`src/rtl/stack_alu_sequencer_pkg.sv`:
```
// stack_alu_pkg: opcodes, token kinds, error codes and FSM states for the stack ALU sequencer
package stack_alu_pkg;
  localparam logic [2:0] OP_NOP  = 3'b000;
  localparam logic [2:0] OP_ADD  = 3'b100;
  localparam logic [2:0] OP_MUL  = 3'b101;
  localparam logic [2:0] OP_PUSH = 3'b110;
  localparam logic [2:0] OP_POP  = 3'b111;
  localparam logic [1:0] TK_PUSH = 2'd0;
  localparam logic [1:0] TK_ADD  = 2'd1;
  localparam logic [1:0] TK_MUL  = 2'd2;
  localparam logic [1:0] TK_END  = 2'd3;
  localparam logic [1:0] ERR_OK     = 2'd0;
  localparam logic [1:0] ERR_FULL   = 2'd1;
  localparam logic [1:0] ERR_UNDER  = 2'd2;
  localparam logic [1:0] ERR_BADEND = 2'd3;
  typedef enum logic [2:0] {
    S_IDLE, S_ACCEPT, S_EXEC, S_CAPTURE, S_DRAIN, S_RESULT
  } state_t;
endpackage

```
`src/rtl/stack_alu_sequencer_if.sv`:
```
// stack_alu_sequencer_if: token stream in, result/error out, both valid/ready
interface stack_alu_sequencer_if #(parameter int N = 16);
  logic         tok_valid;
  logic         tok_ready;
  logic [1:0]   tok_kind;
  logic [N-1:0] tok_data;
  logic         res_valid;
  logic         res_ready;
  logic [N-1:0] res_data;
  logic         res_ovf;
  logic [1:0]   res_err;
  modport master (
    output tok_valid, tok_kind, tok_data, res_ready,
    input  tok_ready, res_valid, res_data, res_ovf, res_err
  );
  modport slave (
    input  tok_valid, tok_kind, tok_data, res_ready,
    output tok_ready, res_valid, res_data, res_ovf, res_err
  );
endinterface

```
`src/rtl/stack_alu_sequencer_tracker.sv`:
```
// stack_depth_tracker: mirrors the ALU stack depth from issued push/pop-style opcodes
module stack_depth_tracker #(
  parameter int DEPTH = 16,
  localparam int DW = $clog2(DEPTH + 1)
) (
  input  logic          clk,
  input  logic          rst,
  input  logic          inc,
  input  logic          dec,
  output logic [DW-1:0] depth,
  output logic          is_full,
  output logic          lt_two
);
  always_ff @(posedge clk or negedge rst)
    if (!rst) depth <= '0;
    else if (inc && !dec) depth <= depth + DW'(1);
    else if (dec && !inc) depth <= depth - DW'(1);
  assign is_full = depth == DW'(DEPTH);
  assign lt_two  = depth < DW'(2);
endmodule

```
`src/rtl/stack_alu_sequencer.sv`:
```
// stack_alu_sequencer: validates an RPN token stream and drives a stack ALU one opcode per cycle
module stack_alu_sequencer
  import stack_alu_pkg::*;
#(
  parameter int N = 16,
  parameter int DEPTH = 16
) (
  input  logic                 clk,
  input  logic                 rst,
  stack_alu_sequencer_if.slave bus,
  output logic [2:0]           alu_opcode,
  output logic [N-1:0]         alu_data,
  input  logic [N-1:0]         alu_result,
  input  logic                 alu_ovf,
  input  logic [4:0]           alu_sp
);
  localparam int DW = $clog2(DEPTH + 1);
  state_t state, nxt;
  logic [DW-1:0] depth;
  logic is_full, lt_two, inc, dec, set_err, ovf;
  logic [1:0] err, err_code;
  logic [N-1:0] res_q;
  stack_depth_tracker #(.DEPTH(DEPTH)) u_depth (
    .clk(clk), .rst(rst), .inc(inc), .dec(dec),
    .depth(depth), .is_full(is_full), .lt_two(lt_two)
  );
  always_comb begin
    nxt = state;
    alu_opcode = OP_NOP;
    alu_data = '0;
    inc = 1'b0;
    dec = 1'b0;
    set_err = 1'b0;
    err_code = ERR_OK;
    case (state)
      S_IDLE: nxt = S_ACCEPT;
      S_ACCEPT:
        if (bus.tok_valid)
          case (bus.tok_kind)
            TK_PUSH:
              if (is_full) begin
                set_err = 1'b1;
                err_code = ERR_FULL;
                nxt = S_DRAIN;
              end else begin
                alu_opcode = OP_PUSH;
                alu_data = bus.tok_data;
                inc = 1'b1;
              end
            TK_END:
              if (depth == DW'(1)) begin
                alu_opcode = OP_POP;
                dec = 1'b1;
                nxt = S_CAPTURE;
              end else begin
                set_err = 1'b1;
                err_code = ERR_BADEND;
                nxt = S_DRAIN;
              end
            default:
              if (lt_two) begin
                set_err = 1'b1;
                err_code = ERR_UNDER;
                nxt = S_DRAIN;
              end else begin
                alu_opcode = bus.tok_kind == TK_ADD ? OP_ADD : OP_MUL;
                dec = 1'b1;
                nxt = S_EXEC;
              end
          endcase
      S_EXEC: nxt = S_ACCEPT;
      S_CAPTURE: nxt = S_RESULT;
      S_DRAIN: begin
        // the last pop and the hand-off share a cycle, so N entries drain in N cycles
        alu_opcode = depth != '0 ? OP_POP : OP_NOP;
        dec = depth != '0;
        nxt = depth <= DW'(1) ? S_RESULT : S_DRAIN;
      end
      S_RESULT: nxt = bus.res_ready ? S_IDLE : S_RESULT;
      default: nxt = S_IDLE;
    endcase
  end
  always_ff @(posedge clk or negedge rst)
    if (!rst) begin
      state <= S_IDLE;
      ovf <= 1'b0;
      err <= ERR_OK;
      res_q <= '0;
    end else begin
      state <= nxt;
      if (state == S_IDLE) begin
        ovf <= 1'b0;
        err <= ERR_OK;
      end
      if (state == S_EXEC) ovf <= ovf | alu_ovf;
      if (set_err) err <= err_code;
      if (state == S_CAPTURE) res_q <= alu_result;
      if (state == S_DRAIN && depth <= DW'(1)) res_q <= '0;
    end
  assign bus.tok_ready = state == S_ACCEPT;
  assign bus.res_valid = state == S_RESULT;
  assign bus.res_data = res_q;
  assign bus.res_ovf = ovf;
  assign bus.res_err = err;
  a_sp_match: assert property (@(posedge clk) disable iff (!rst)
    state == S_ACCEPT |-> alu_sp == 5'(depth));
endmodule
```
`src/flat_wrapper.sv`:
```
// flat-port wrapper written by rule: the top's interface ports become plain ports
module stack_alu_sequencer_flat import stack_alu_pkg::*;
#(
  parameter int N = 16,
  parameter int DEPTH = 16
)
  (clk, rst, alu_opcode, alu_data, alu_result, alu_ovf, alu_sp, bus_tok_valid, bus_tok_kind, bus_tok_data, bus_res_ready, bus_tok_ready, bus_res_valid, bus_res_data, bus_res_ovf, bus_res_err);
  stack_alu_sequencer_if #(.N(N)) bus_i ();
  input  logic clk;
  input  logic rst;
  output logic [2:0] alu_opcode;
  output logic [N-1:0] alu_data;
  input  logic [N-1:0] alu_result;
  input  logic alu_ovf;
  input  logic [4:0] alu_sp;
  input wire logic [$bits(bus_i.tok_valid)-1:0] bus_tok_valid;
  input wire logic [$bits(bus_i.tok_kind)-1:0] bus_tok_kind;
  input wire logic [$bits(bus_i.tok_data)-1:0] bus_tok_data;
  input wire logic [$bits(bus_i.res_ready)-1:0] bus_res_ready;
  output wire logic [$bits(bus_i.tok_ready)-1:0] bus_tok_ready;
  output wire logic [$bits(bus_i.res_valid)-1:0] bus_res_valid;
  output wire logic [$bits(bus_i.res_data)-1:0] bus_res_data;
  output wire logic [$bits(bus_i.res_ovf)-1:0] bus_res_ovf;
  output wire logic [$bits(bus_i.res_err)-1:0] bus_res_err;
  assign bus_i.tok_valid = bus_tok_valid;
  assign bus_i.tok_kind = bus_tok_kind;
  assign bus_i.tok_data = bus_tok_data;
  assign bus_i.res_ready = bus_res_ready;
  assign bus_tok_ready = bus_i.tok_ready;
  assign bus_res_valid = bus_i.res_valid;
  assign bus_res_data = bus_i.res_data;
  assign bus_res_ovf = bus_i.res_ovf;
  assign bus_res_err = bus_i.res_err;
  stack_alu_sequencer #(.N(N), .DEPTH(DEPTH)) u_core (.clk(clk), .rst(rst), .bus(bus_i), .alu_opcode(alu_opcode), .alu_data(alu_data), .alu_result(alu_result), .alu_ovf(alu_ovf), .alu_sp(alu_sp));
endmodule
```
`config.mk`:
```
export PLATFORM = ihp-sg13g2
export DESIGN_NAME = stack_alu_sequencer_flat
export DESIGN_NICKNAME = d
export VERILOG_FILES = /design/src/rtl/stack_alu_sequencer_pkg.sv /design/src/rtl/stack_alu_sequencer_if.sv /design/src/rtl/stack_alu_sequencer_tracker.sv /design/src/rtl/stack_alu_sequencer.sv /design/src/flat_wrapper.sv
export SDC_FILE = /design/constraint.sdc
export NUM_CORES = 1
export LEC_CHECK = 0
export BUFFER_PORTS_ARGS = -buffer_cell sg13g2_buf_2
export CAP_MARGIN = 10
export CORE_MARGIN = 24
export CORE_UTILIZATION = 43
export CTS_BUF_LIST = sg13g2_buf_16
export DETAILED_ROUTE_END_ITERATION = 10
export PLACE_DENSITY = 0.74
export RECOVER_POWER = 50
export SLEW_MARGIN = 30
export SYNTH_ARGS = -nofsm -noshare
export SYNTH_HDL_FRONTEND = slang
export SYNTH_SLANG_ARGS = --single-unit
```
`constraint.sdc`:
```
create_clock -name clk -period 1.2 [get_ports clk]
set_input_delay 0.18 -clock clk [delete_from_list [all_inputs] [get_ports clk]]
set_output_delay 0.18 -clock clk [all_outputs]
set_load 0.005 [all_outputs]
```
; Word-level counts from Yosys, hierarchy flattened
; Cells that the tools add are included.
[word_totals]
register_bits = 27
input_bits = 44
output_inout_bits = 40
[op_classes]
n_addsub = 2
n_lt_le_gt_ge = 2
eq_ne = 11
n_mux = 49
bitwise = 1
n_reduce_logical = 14
[op_table]
columns = cell, count
row1 = $mux W16, 6
row2 = $mux W3, 10
row3 = $pmux W3 S2, 3
row4 = $mux W1, 17
row5 = $pmux W3 S5, 1
row6 = $mux W2, 6
row7 = $mux W5, 2
row8 = $reduce_bool A2 Y1, 4
row9 = $eq A3 B2 Y1 const B, 2
row10 = $eq A3 B3 Y1 const B, 2
row11 = $pmux W1 S2, 3
row12 = $add A5 B1 Y5 const B, 1
row13 = $eq A5 B1 Y1 const B, 1
row14 = $eq A5 B5 Y1 const B, 1
row15 = $le A5 B1 Y1 const B, 1
row16 = $lt A5 B2 Y1 const B, 1
row17 = $reduce_bool A5 Y1, 1
row18 = $sub A5 B1 Y5 const B, 1
row19 = $pmux W2 S2, 1
row20 = $eq A3 B1 Y1 const B, 1
row21 = $logic_and A1 B1 Y1, 3
row22 = $logic_not A3 Y1, 1
row23 = $ne A3 B2 Y1 const B, 1
row24 = $eq A2 B1 Y1 const B, 1
row25 = other kinds (7), 8

; Depth between registers and ports, before layout
; Gate-level depths: netlist (run 1).
[logic_depth]
ltp_word = 9
ltp_mapped = 7
mapped_depth_nobuf = 6

; Hierarchy
; From an unflattened synthesis (run 1), not the netlist that was laid out.
[unflattened]
hier_cells = 174
area_unflattened_um2 = 2723.3
[by_module_without_submodules]
columns = mod, n_inst, cells_per_inst, area_each_um2
row1 = stack_alu_sequencer, 1, 149, 2237.1
row2 = stack_depth_tracker, 1, 25, 486.2

; Least setup slack after synthesis (run 1)
; No wires, ideal clock.
[synth_timing]
kind = reg2out
from = reg u_core.state[1]
to = out alu_data[10]
arrival_time_ns = 1.064
setup_slack_ns = -0.044
stages_incl_launch_ff = 6
path_cell_list = dfrbpq_1 > nand2b_1 > nor4_2 > nor2b_2 > buf_2 > and2_1
[synth_via]
elab_chain_cells = 2
[synth_lines]
columns = item, line
row1 = start: declaration, stack_alu_sequencer.sv:18  ; state_t state, nxt;
row2 = start signal: assignment, stack_alu_sequencer.sv:90  ; state <= nxt;
row3 = $eq A3 B1 Y1, stack_alu_sequencer.sv:35  ; case (state)
row4 = $mux W16, stack_alu_sequencer.sv:35
row5 = end: declaration, flat_wrapper.sv:12  ; output logic [N-1:0] alu_data;
; Every way passes these cells.

; Final worst setup path (run 1)
[layout_timing]
from = reg u_core.u_depth.depth[1]
to = out alu_opcode[0]
[layout_via]
elab_chain_cells = 5
elab_cells_between_ends = 9
cone_classes = 1 x order compare / 1 x eq/ne / 6 x mux / 1 x reduce/logical
[layout_lines]
columns = item, line
row1 = start: declaration, stack_alu_sequencer_tracker.sv:10  ; output logic [DW-1:0] depth,
row2 = start signal: assignment, stack_alu_sequencer_tracker.sv:16  ; else if (inc && !dec) depth <= depth + DW'(1);
row3 = start signal: assignment, stack_alu_sequencer_tracker.sv:17  ; else if (dec && !inc) depth <= depth - DW'(1);
row4 = $lt A5 B2 Y1 / $eq A5 B1 Y1 (equally long branches), "stack_alu_sequencer_tracker.sv:19, stack_alu_sequencer.sv:51"
row5 = "$mux W3, on equally long branches", "stack_alu_sequencer.sv:61, stack_alu_sequencer.sv:51"
row6 = $pmux W3 S2, stack_alu_sequencer.sv:39  ; case (bus.tok_kind)
row7 = $mux W3, stack_alu_sequencer.sv:38  ; if (bus.tok_valid)
row8 = $pmux W3 S2 (*), stack_alu_sequencer.sv:35
row9 = end: declaration, flat_wrapper.sv:11  ; output logic [2:0] alu_opcode;
; Mark *: on every way between the ends. The rest lies on a longest branch, timed or not.

==> results of run 1 <==
[tightest hold or removal path, stage by stage]
cell and delay, ns:
buf_2 0.06, nand2_1 0.03, a21oi_1 0.05
[per-stage QoR]
stage | cell area (um^2) | TNS [ns] | total power [mW] | hold slack (ns)
after floorplan | 2910 | 0 | 2.68 | 0.269
after global placement | 3840 | -0.116 | 3.24 | 0.274
after detailed placement | 3840 | -0.136 | 3.28 | 0.278
after CTS | 4180 | -1.02 | 4.21 | 0.202
after global routing | 4240 | -2.52 | 4.44 | 0.207
final | 4240 | -0.441 | 4.19 | 0.211
[routing by layer]
layer	GRT usage [%]	part of all wire [%]	up-vias
Metal3	8.99	43	22
Metal5	0	0	-
Metal1	-	-	942
Metal2	15.1	56	749
Metal4	0	1.2	0
[state kept, by name, indices dropped and copies added, names as in the netlist]
register and cells:
u_core.u_depth.depth 5, u_core.bus.res_data 16, u_core.bus.res_err 2, u_core.bus.res_ovf 1, u_core.state 3
[worst max-delay path by stage]
stage / start / to / slack, ns / cells past startpoint
after floorplan: u_core.state[1]$_DFFE_PN0P_ / alu_data[10] / 0.005 / 5
after global placement: bus_tok_kind[1] / alu_data[11] / -0.01 / 7
after detailed placement: bus_tok_kind[1] / alu_data[7] / -0.02 / 7
after CTS: u_core.u_depth.depth[2]$_DFFE_PN0P_ / alu_opcode[2] / -0.06 / 6
after global routing: u_core.state[1]$_DFFE_PN0P_ / alu_data[4] / -0.14 / 6
final: u_core.u_depth.depth[1]$_DFFE_PN0P_ / alu_opcode[0] / -0.05 / 6
[cells in the final DEF, fill, tap and decap left out, types with 2 or more instances in the layout]
master / instances
a21o_1: 2
a21oi_1: 24
a21oi_2: 2
a221oi_1: 2
and2_1: 20
buf_1: 51
buf_16: 5
buf_2: 80
buf_4: 2
buf_8: 4
dfrbpq_1: 22
dfrbpq_2: 5
inv_1: 8
nand2_1: 36
nand2b_1: 4
nand3_1: 4
nand3b_1: 4
nand4_1: 4
nor2_1: 7
nor2b_1: 4
nor3_1: 3
nor4_2: 2
o21ai_1: 13
or3_2: 2
xnor2_1: 3
[cell type report]
class,count,share of cell area [%]
Clock inverter,1,0.128
Clock buffer,5,5.35
Multi-Input combinational cell,148,33.4
Sequential cell,27,31.4
Timing Repair Buffer,137,28.8
Inverter,7,0.899
[cells by family after synthesis]
kind of cell / share of synthesized area (%)
AND/OR/NAND/NOR: 32.2
AO/OA/AOI/OAI: 14.2
XOR/XNOR: 2.01
buffers and inverters: 5.73
flip-flops: 45.9
[power groups by stage]
stage               combinational (mW)  clock [mW]  sequential (mW)
floorplan                        0.714           0             1.97
global placement                  1.29           0             1.96
detailed placement                1.31           0             1.97
CTS                               1.38       0.858             1.97
global route                      1.54       0.892             2.01
finish                            1.36       0.846             1.98
[timing repair]
item                       in CTS  in global routing
setup buffers                  10                  3
pin swaps                      12                  8
setup endpoints to repair      21                 32
gates resized for setup         8                 15
==> flow_summary.toml, run 1 <==
[run_status]
violations = "negative setup slack"
status = "complete, but fails checks"

[setup_path]
path_class = "reg2out"
crit_path_start_kind = "flip-flop"
crit_buf_inv = 2
cp_top_family = "simple AND/OR/NAND/NOR gates"
cp.arrival_ns = 1.07
crit_fanout = 3
critPathSlowestCell = "and4_2"
cp_cell_sequence = "nor4_2 -> and4_2 -> buf_8 -> a21oi_2 -> o21ai_1 -> buf_2"
reg2reg_from = "u_core.u_depth.depth[2]$_DFFE_PN0P_"
cp.required_ns = 1.02
r2r_cells = 7
crit_path_end_kind = "output pin"
rr_endpoint = "u_core.u_depth.depth[2]$_DFFE_PN0P_"
reg2reg_slack_ns = 0
critical_path.max_stage_delay_ns = 0.23

[global_route]
grt_pass1_vias = 1819
grt_max_degree = 9
grt_overflow_total = 0
grt_first_pass_wirelength_um = 11400
grt_use_total_pct = 5.85
antenna_found_initial = 0

[finish]
finish.utilization_pct = 65.4
nNetsFinal = 370
drive_gt1_share_pct = 33.5
fillCellCount = 345
area_growth_pct = 47.0
insertedDiodeCount = 0
multiInputGateArea_um2 = 1420
instances_no_fill = 325
regArea_um2 = 1330

[route]
post_drt_wl_per_cell_um = 22.5
metal4_length_um = 84
drt_pass1_iterations = 4
vias_per_cell = 5.27
dr_wl_metal3_um = 3140
drt-metal2-wl_um = 4080
postRouteAntennaNets = 0
drt_iter0_markers = 110
vias = 1713
wirelength_um = 7300
drc = 0

[power]
p_clk_share_pct = 20.2
p_leak_nw = 169
power_density_nw_per_um2 = 988
p_comb_share_pct = 32.6
p_sw_mw = 1.06
p_int_mw = 3.12
swShare_pct = 25.4
pwr-share-seq_pct = 47.2
irDropWorstVdd_uv = 9000

[placement]
place.gp.congestion = 0.514
dpl_worst_slack_ns = -0.0185
dp_hpwl_um = 6020
portBuffers = 78
placed_cells = 306

[timing]
hold_viol = 0
period_share_pct = 104
fin_crit_ns = 1.25
drv_fanout = 0
relSlewSlack_pct = 91.7
rsz0062_at_grt = "true"
layout_setup_ws_ns = -0.0451
finClkSkew_ns = 0.00166
worst_pin_slew_ns = 0.209
clock.fmax_ghz = 0.803
finalSetupViolCount = 20
drv_slew = 0

[logic_synthesis]
avgSynthCellArea_um2 = 14.9
syn-num-nets = 237
synth_flop_cell = "dfrbpq_1"
synth_warnings = 1
ys_top_cells_by_count = "nand2_1, dfrbpq_1, a21oi_1"
synth-seq-cells = 27
syn-cell-area_um2 = 2880
synth_most_common_cell = "nand2_1"
synth_cell_types = 31
synth_top_area_share_pct = 45.9
yosysSeqAreaShare_pct = 45.9
synth_cells = 193
synth_top_area_cell = "dfrbpq_1"
netlist_top_cells_area = "dfrbpq_1, nand2_1, a21oi_1, and2_1, o21ai_1"

[floorplan]
coreArea_um2 = 6480
die_h_um = 130
ios = 84
die_area_um2 = 16900
rows = 21
taps = 0
fp.dieW_um = 130
start_util_pct = 44.5

[cts]
cts_buffers = 5
cts_sinks = 27
clk_path_buf_depth = 2
clockRootBuffer = "buf_16"
clk_pin_slew_worst_paths_ns = 0.02
clock_latency_ns = 0.13
cts_hold_buf = 0
cts.htree.levels = 2
cts_tree = "built"

[worst_hold_path]
min_from = "alu_result[5]"
holdCritPathClass = "in2reg"
hold_end = "u_core.bus.res_data[5]$_DFFE_PN0P_"
min_path_cells = 3

[run]
drv_cap = 0
No activity file was read; power rests on OpenSTA's default activity.
==> inputs of run 2 (changes only) <==
--- a/config.mk
+++ b/config.mk
@@ -5,13 +5,14 @@
 export SDC_FILE = /design/constraint.sdc
 export NUM_CORES = 1
 export LEC_CHECK = 0
-export BUFFER_PORTS_ARGS = -buffer_cell sg13g2_buf_2
+export ABC_AREA = 1
 export CAP_MARGIN = 10
 export CORE_MARGIN = 24
-export CORE_UTILIZATION = 43
+export CORE_UTILIZATION = 50
 export CTS_BUF_LIST = sg13g2_buf_16
 export DETAILED_ROUTE_END_ITERATION = 10
-export PLACE_DENSITY = 0.74
+export DONT_BUFFER_PORTS = 1
+export PLACE_DENSITY = 0.67
 export RECOVER_POWER = 50
 export SLEW_MARGIN = 30
 export SYNTH_ARGS = -nofsm -noshare
==> run 2 against run 1 <==
The flow now finishes without violations; cell count fell by 32%; die area fell by 14%; worst hold slack got worse by 0.069 ns; clock power rose by 1%; via count fell by 26%; design area fell by 23%; utilization rose by 0.39 points; register-to-register slack improved by 0.05 ns; critical path depth rose by 3; area after synthesis fell by 8.6%; routed wire length fell by 12%; sequential power rose by 4%; critical endpoint is now alu_opcode[2]; largest cell class is now sequential cells; highest routed layer unchanged.
==> flow_summary.toml, run 2 <==
[placement]
place.gp.congestion = 0.631
dp_hpwl_um = 4990
dpl_worst_slack_ns = 0.0239
portBuffers = 0
postPlaceCellArea_um2 = 2760
placed_cells = 201

[route]
drt_pass1_iterations = 4
vias = 1271
wirelength_um = 6430
drt_iter0_markers = 58
vias_per_cell = 5.73
postRouteAntennaNets = 0
drc = 0
post_drt_wl_per_cell_um = 29.0

[power]
pwr-share-seq_pct = 51.8
p_comb_share_pct = 26.5
power_density_nw_per_um2 = 1220
power.total_mw = 3.96
p_sw_mw = 1.03
swShare_pct = 25.9
irDropWorstVdd_uv = 8490
p_clk_share_pct = 21.7
p_int_mw = 2.93
p_leak_nw = 126

[global_route]
grt_use_total_pct = 5.70
grt_max_degree = 28
grt_overflow_total = 0
grt_pass1_vias = 1248
antenna_found_initial = 0
grt_first_pass_wirelength_um = 8810

[finish]
final_cell_mix = "nand2_1, inv_1, dfrbpq_1"
multiInputGateArea_um2 = 1150
fillCellCount = 256
nNetsFinal = 267
regArea_um2 = 1330
final_common_cell = "nand2_1"
area_growth_pct = 23.1
insertedDiodeCount = 0
fin_area_um2 = 3250
largest_reg_flops = 16
instances_no_fill = 222
drive_gt1_share_pct = 21.6
finish.utilization_pct = 65.8

[timing]
period_share_pct = 99.9
relSlewSlack_pct = 92.9
finClkSkew_ns = 0.00109
hold_viol = 0
clock.fmax_ghz = 0.834
finalSetupViolCount = 0
worst_pin_slew_ns = 0.177
fin_crit_ns = 1.20
drv_slew = 0
layout_setup_ws_ns = 0.00125
rsz0062_at_grt = "true"
drv_fanout = 0

[floorplan]
rows = 18
die_area_um2 = 14500
fp.dieW_um = 121
taps = 0
coreArea_um2 = 4930
start_util_pct = 53.5
die_h_um = 121
ios = 84

[logic_synthesis]
ys_top_cells_by_count = "nand2_1, inv_1, dfrbpq_1"
synth_cell_types = 22
netlist_top_cells_area = "dfrbpq_1, nand2_1, o21ai_1, inv_1, nor2b_1"
syn-num-nets = 233
synth_most_common_cell = "nand2_1"
synth-seq-cells = 27
synthSimpleGateAreaFrac_pct = 28.9
synth_top_area_share_pct = 50.2
synth_mux_area_share_pct = 0
avgSynthCellArea_um2 = 13.9
synth_cells = 189
synth_compound_area_share_pct = 9.08
yosysSeqAreaShare_pct = 50.2
synth_flop_cell = "dfrbpq_1"
synth_xor_area_share_pct = 2.75
syn-cell-area_um2 = 2640
synth_top_area_cell = "dfrbpq_1"
synth_comb_area_leader = "simple AND/OR/NAND/NOR gates"
synth_warnings = 1

[setup_path]
cp.arrival_ns = 1.02
cp_top_family = "simple AND/OR/NAND/NOR gates"
cp_cell_sequence = "inv_4 -> nand3_1 -> nor2b_2 -> nand3_1 -> nand2_1 -> buf_1 -> inv_2 -> nand2_2 -> buf_2"
critPathLaunch = "u_core.state[2]$_DFFE_PN0P_"
r2r_cells = 11
crit_path_start_kind = "flip-flop"
critPathSlowestCell = "dfrbpq_2"
critical_path.max_stage_delay_ns = 0.20
cp.required_ns = 1.02
reg2reg_from = "u_core.state[2]$_DFFE_PN0P_"
path_depth = 9
path_common_cell = "nand3_1"
path_class = "reg2out"
crit_fanout = 3
crit_path_end_kind = "output pin"
crit_buf_inv = 4

[cts]
cts.htree.levels = 2
clk_path_buf_depth = 2
clockRootBuffer = "buf_16"
clock_latency_ns = 0.13
cts_sinks = 27
cts_tree = "built"
clk_pin_slew_worst_paths_ns = 0.02
cts_buffers = 5

[run]
drv_cap = 0

[run_status]
status = "finished clean"

[worst_hold_path]
holdCritPathClass = "in2async"
==> run 2: worst paths after layout <==
path	slack [ns]	end
min in group clk	0.15	u_core.bus.res_data[13]$_DFFE_PN0P_
min	0.14	u_core.bus.res_err[0]$_DFFE_PN0P_
min reg2reg	0.30	u_core.bus.res_ovf$_DFFE_PN0P_
max reg2reg	0.05	u_core.u_depth.depth[2]$_DFFE_PN0P_
max	0.001	alu_opcode[2]
max in group asynchronous	1.03	u_core.bus.res_data[10]$_DFFE_PN0P_
==> run 2: worst register-to-register path, stage delays in order (launching register included) <==
cell and delay (ns):
dfrbpq_2 0.20, inv_4 0.03, nand3_1 0.10, nor2b_2 0.08, nand3_1 0.15, nand2_1 0.08
buf_1 0.09, inv_2 0.03, nand2_2 0.05, buf_8 0.08, nand2_1 0.05, xnor2_1 0.09
==> run 2: cell families after synthesis <==
group                  Yosys count
AO/OA/AOI/OAI                   26
buffers and inverters           38
XOR/XNOR                         5
flip-flops                      27
AND/OR/NAND/NOR                 93
==> run 2: what timing repair did <==
item,in CTS,in global routing
pin swaps,3,9
setup endpoints to repair,16,34
hold buffers,0,0
setup buffers,9,8
resized for setup,9,26
==> run 2: metal layers <==
metal   vias to the layer above  wire, um  track usage [%]
Metal1                      674         -                -
Metal2                      570      3510             14.6
Metal3                       27      2770             8.85
Metal4                        0       144                0
Metal5                        -         0                0
==> run 2: power by group through the flow <==
| stage | Sequential (mW) | Combinational (mW) | Clock, mW |
|---|---|---|---|
| after floorplan | 1.98 | 0.633 | 0 |
| after detailed placement | 2.05 | 0.873 | 0 |
| after global placement | 2.04 | 0.833 | 0 |
| after CTS | 2.06 | 0.926 | 0.871 |
| after global routing | 2.10 | 1.17 | 0.901 |
| final | 2.05 | 1.05 | 0.857 |
==> run 2: metrics by stage <==
stage          setup TNS (ns)  hold slack, ns
2_1_floorplan               0           0.269
3_3_place_gp                0           0.282
3_5_place_dp                0           0.286
4_1_cts              -0.00430           0.137
5_1_grt                -0.793           0.135
6_report                    0           0.142
==> run 2: layout make-up <==
type | instances | area share [%]
clock buffer | 5 | 6.99
clock inverter | 1 | 0.168
inverter | 33 | 5.98
multi-input combinational | 124 | 35.4
sequential | 27 | 41.0
timing repair buffer | 32 | 10.5
==> inputs of run 3 (changes only) <==
--- a/config.mk
+++ b/config.mk
@@ -7,6 +7,7 @@
 export LEC_CHECK = 0
 export ABC_AREA = 1
 export CAP_MARGIN = 10
+export CORE_ASPECT_RATIO = 0.8
 export CORE_MARGIN = 24
 export CORE_UTILIZATION = 50
 export CTS_BUF_LIST = sg13g2_buf_16
==> run 3 against run 2 <==
Worst hold slack gained 0.0020 ns; routed wire length grew 1.6%; combinational power shrank 7%; largest cell class unchanged.
==> flow_summary.toml, run 3 (synthesis results as in run 2) <==
[cts]
cts_sinks = 27
clock_latency_ns = 0.13
clk_path_buf_depth = 2
cts_buffers = 5
clockRootBuffer = "buf_16"
cts.htree.levels = 2
clk_pin_slew_worst_paths_ns = 0.02
cts_hold_buf = 0
cts_tree = "built"

[floorplan]
die_area_um2 = 14600
taps = 0
rows = 16
die_h_um = 113
start_util_pct = 53.7
fp.dieW_um = 129
coreArea_um2 = 4910
ios = 84

[worst_hold_path]
holdCritPathClass = "in2async"

[placement]
place.gp.congestion = 0.719
portBuffers = 0
dp_hpwl_um = 5360
postPlaceCellArea_um2 = 2740
placed_cells = 198
dpl_worst_slack_ns = -0.100

[setup_path]
crit_path_end_kind = "output pin"
rr_endpoint = "u_core.u_depth.depth[3]$_DFFE_PN0P_"
critPathSlowestCell = "dfrbpq_2"
cp.arrival_ns = 1.02
crit_fanout = 8
reg2reg_from = "u_core.state[2]$_DFFE_PN0P_"
reg2reg_slack_ns = 0.02
cp_cell_sequence = "inv_4 -> nand3_1 -> nor2b_2 -> nand3_1 -> buf_8 -> buf_16 -> buf_16 -> nor2b_2"
cp.required_ns = 1.02
path_class = "reg2out"
crit_path_start_kind = "flip-flop"
r2r_cells = 11
critical_path.max_stage_delay_ns = 0.19

[route]
vias = 1292
vias_per_cell = 6.09
drt_iter0_markers = 104
wirelength_um = 6530
post_drt_wl_per_cell_um = 30.8
drc = 0
postRouteAntennaNets = 0
drt_pass1_iterations = 4

[finish]
nNetsFinal = 257
final_cell_mix = "nand2_1, inv_1, dfrbpq_1"
fillCellCount = 243
final_common_cell = "nand2_1"
drive_gt1_share_pct = 19.8
largest_reg_flops = 16
instances_no_fill = 212
insertedDiodeCount = 0
fin_area_um2 = 3180
area_growth_pct = 20.5

[timing]
finalSetupViolCount = 0
hold_slack_ns = 0.145
finClkSkew_ns = 0.000765
period_share_pct = 100
rsz0062_at_grt = "true"
layout_setup_ws_ns = 0.000481
drv_fanout = 0
relSlewSlack_pct = 89.8
clock.fmax_ghz = 0.834
worst_pin_slew_ns = 0.256
fin_crit_ns = 1.20
drv_slew = 0
hold_viol = 0

[global_route]
grt_overflow_total = 0
grtUsagemetal2_pct = 16.1
grt_use_total_pct = 6.25
grt_pass1_vias = 1293
antenna_found_initial = 0
grt_max_degree = 28
top_usage_layer = "Metal2"
use_metal3_pct = 9.60
grt_first_pass_wirelength_um = 9780
use_metal4_pct = 0.0645

[power]
power_density_nw_per_um2 = 1230
p_leak_nw = 130
irDropWorstVdd_uv = 6490

[run]
drv_cap = 0

[run_status]
status = "finished clean"
## run 3: cell types whose count changed in the layout (fill, tap and decap cells not counted), moves of 2 or more
cell / previous run / this run
buf_2: 6 / 4
buf_1: 19 / 12
buf_16: 5 / 7
nor2b_2: 15 / 10
buf_8: 5 / 2
dfrbpq_2: 4 / 6
dfrbpq_1: 23 / 21
nor2b_1: 4 / 9
## run 3: power by group
part / switching (mW) / total (mW) / internal, mW
sequential: 0.233 / 2.07 / 1.83
combinational: 0.537 / 0.975 / 0.437
clock: 0.252 / 0.862 / 0.609
## run 3: per-stage QoR
stage / utilization (%) / total power, mW / TNS [ns]
detailed placement: 55.9 / 2.94 / -0.727
floorplan: - / 2.61 / 0
finish: 64.8 / 3.90 / 0
global placement: 55.7 / 2.87 / 0
CTS: 63.3 / 3.89 / -0.00599
global route: 64.8 / 4.12 / -0.899
## run 3: cell type report
class / instances / area (um^2) / share of cell area [%]
Clock buffer: 5 / 227 / 7.14
Clock inverter: 1 / 5.44 / 0.171
Inverter: 33 / 194 / 6.11
Multi-Input combinational cell: 124 / 1130 / 35.5
Sequential cell: 27 / 1330 / 42.0
Timing Repair Buffer: 22 / 290 / 9.14
## run 3: per-layer routing
layer	up-vias	routed length, um
Metal1	656	-
Metal2	586	3500
Metal3	50	2800
Metal4	0	237
Metal5	-	0
## run 3: worst max path at each step
stage / depth (start not counted) / to / from
2_1_floorplan: 8 / u_core.u_depth.depth[2]$_DFFE_PN0P_ / u_core.state[1]$_DFFE_PN0P_
3_3_place_gp: 7 / alu_opcode[2] / u_core.u_depth.depth[2]$_DFFE_PN0P_
3_5_place_dp: 7 / u_core.bus.res_data[4]$_DFFE_PN0P_ / u_core.u_depth.depth[2]$_DFFE_PN0P_
4_1_cts: 9 / alu_opcode[2] / u_core.state[1]$_DFFE_PN0P_
5_1_grt: 8 / alu_data[10] / u_core.state[2]$_DFFE_PN0P_
6_report: 8 / alu_data[12] / u_core.state[2]$_DFFE_PN0P_
## run 3: what timing repair did
item | 4_1_cts | 5_1_grt
pin swaps | 3 | 6
gates resized for setup | 19 | 11
setup buffers | 5 | 4
hold endpoints to repair | 0 | 0
endpoints found under the setup margin | 18 | 32
## run 3: critical path: cells and delay by family (launching register included)
family	cells	cell delay [ns]
buffers and inverters	4	0.30
flip-flops	1	0.19
AND/OR/NAND/NOR	4	0.38
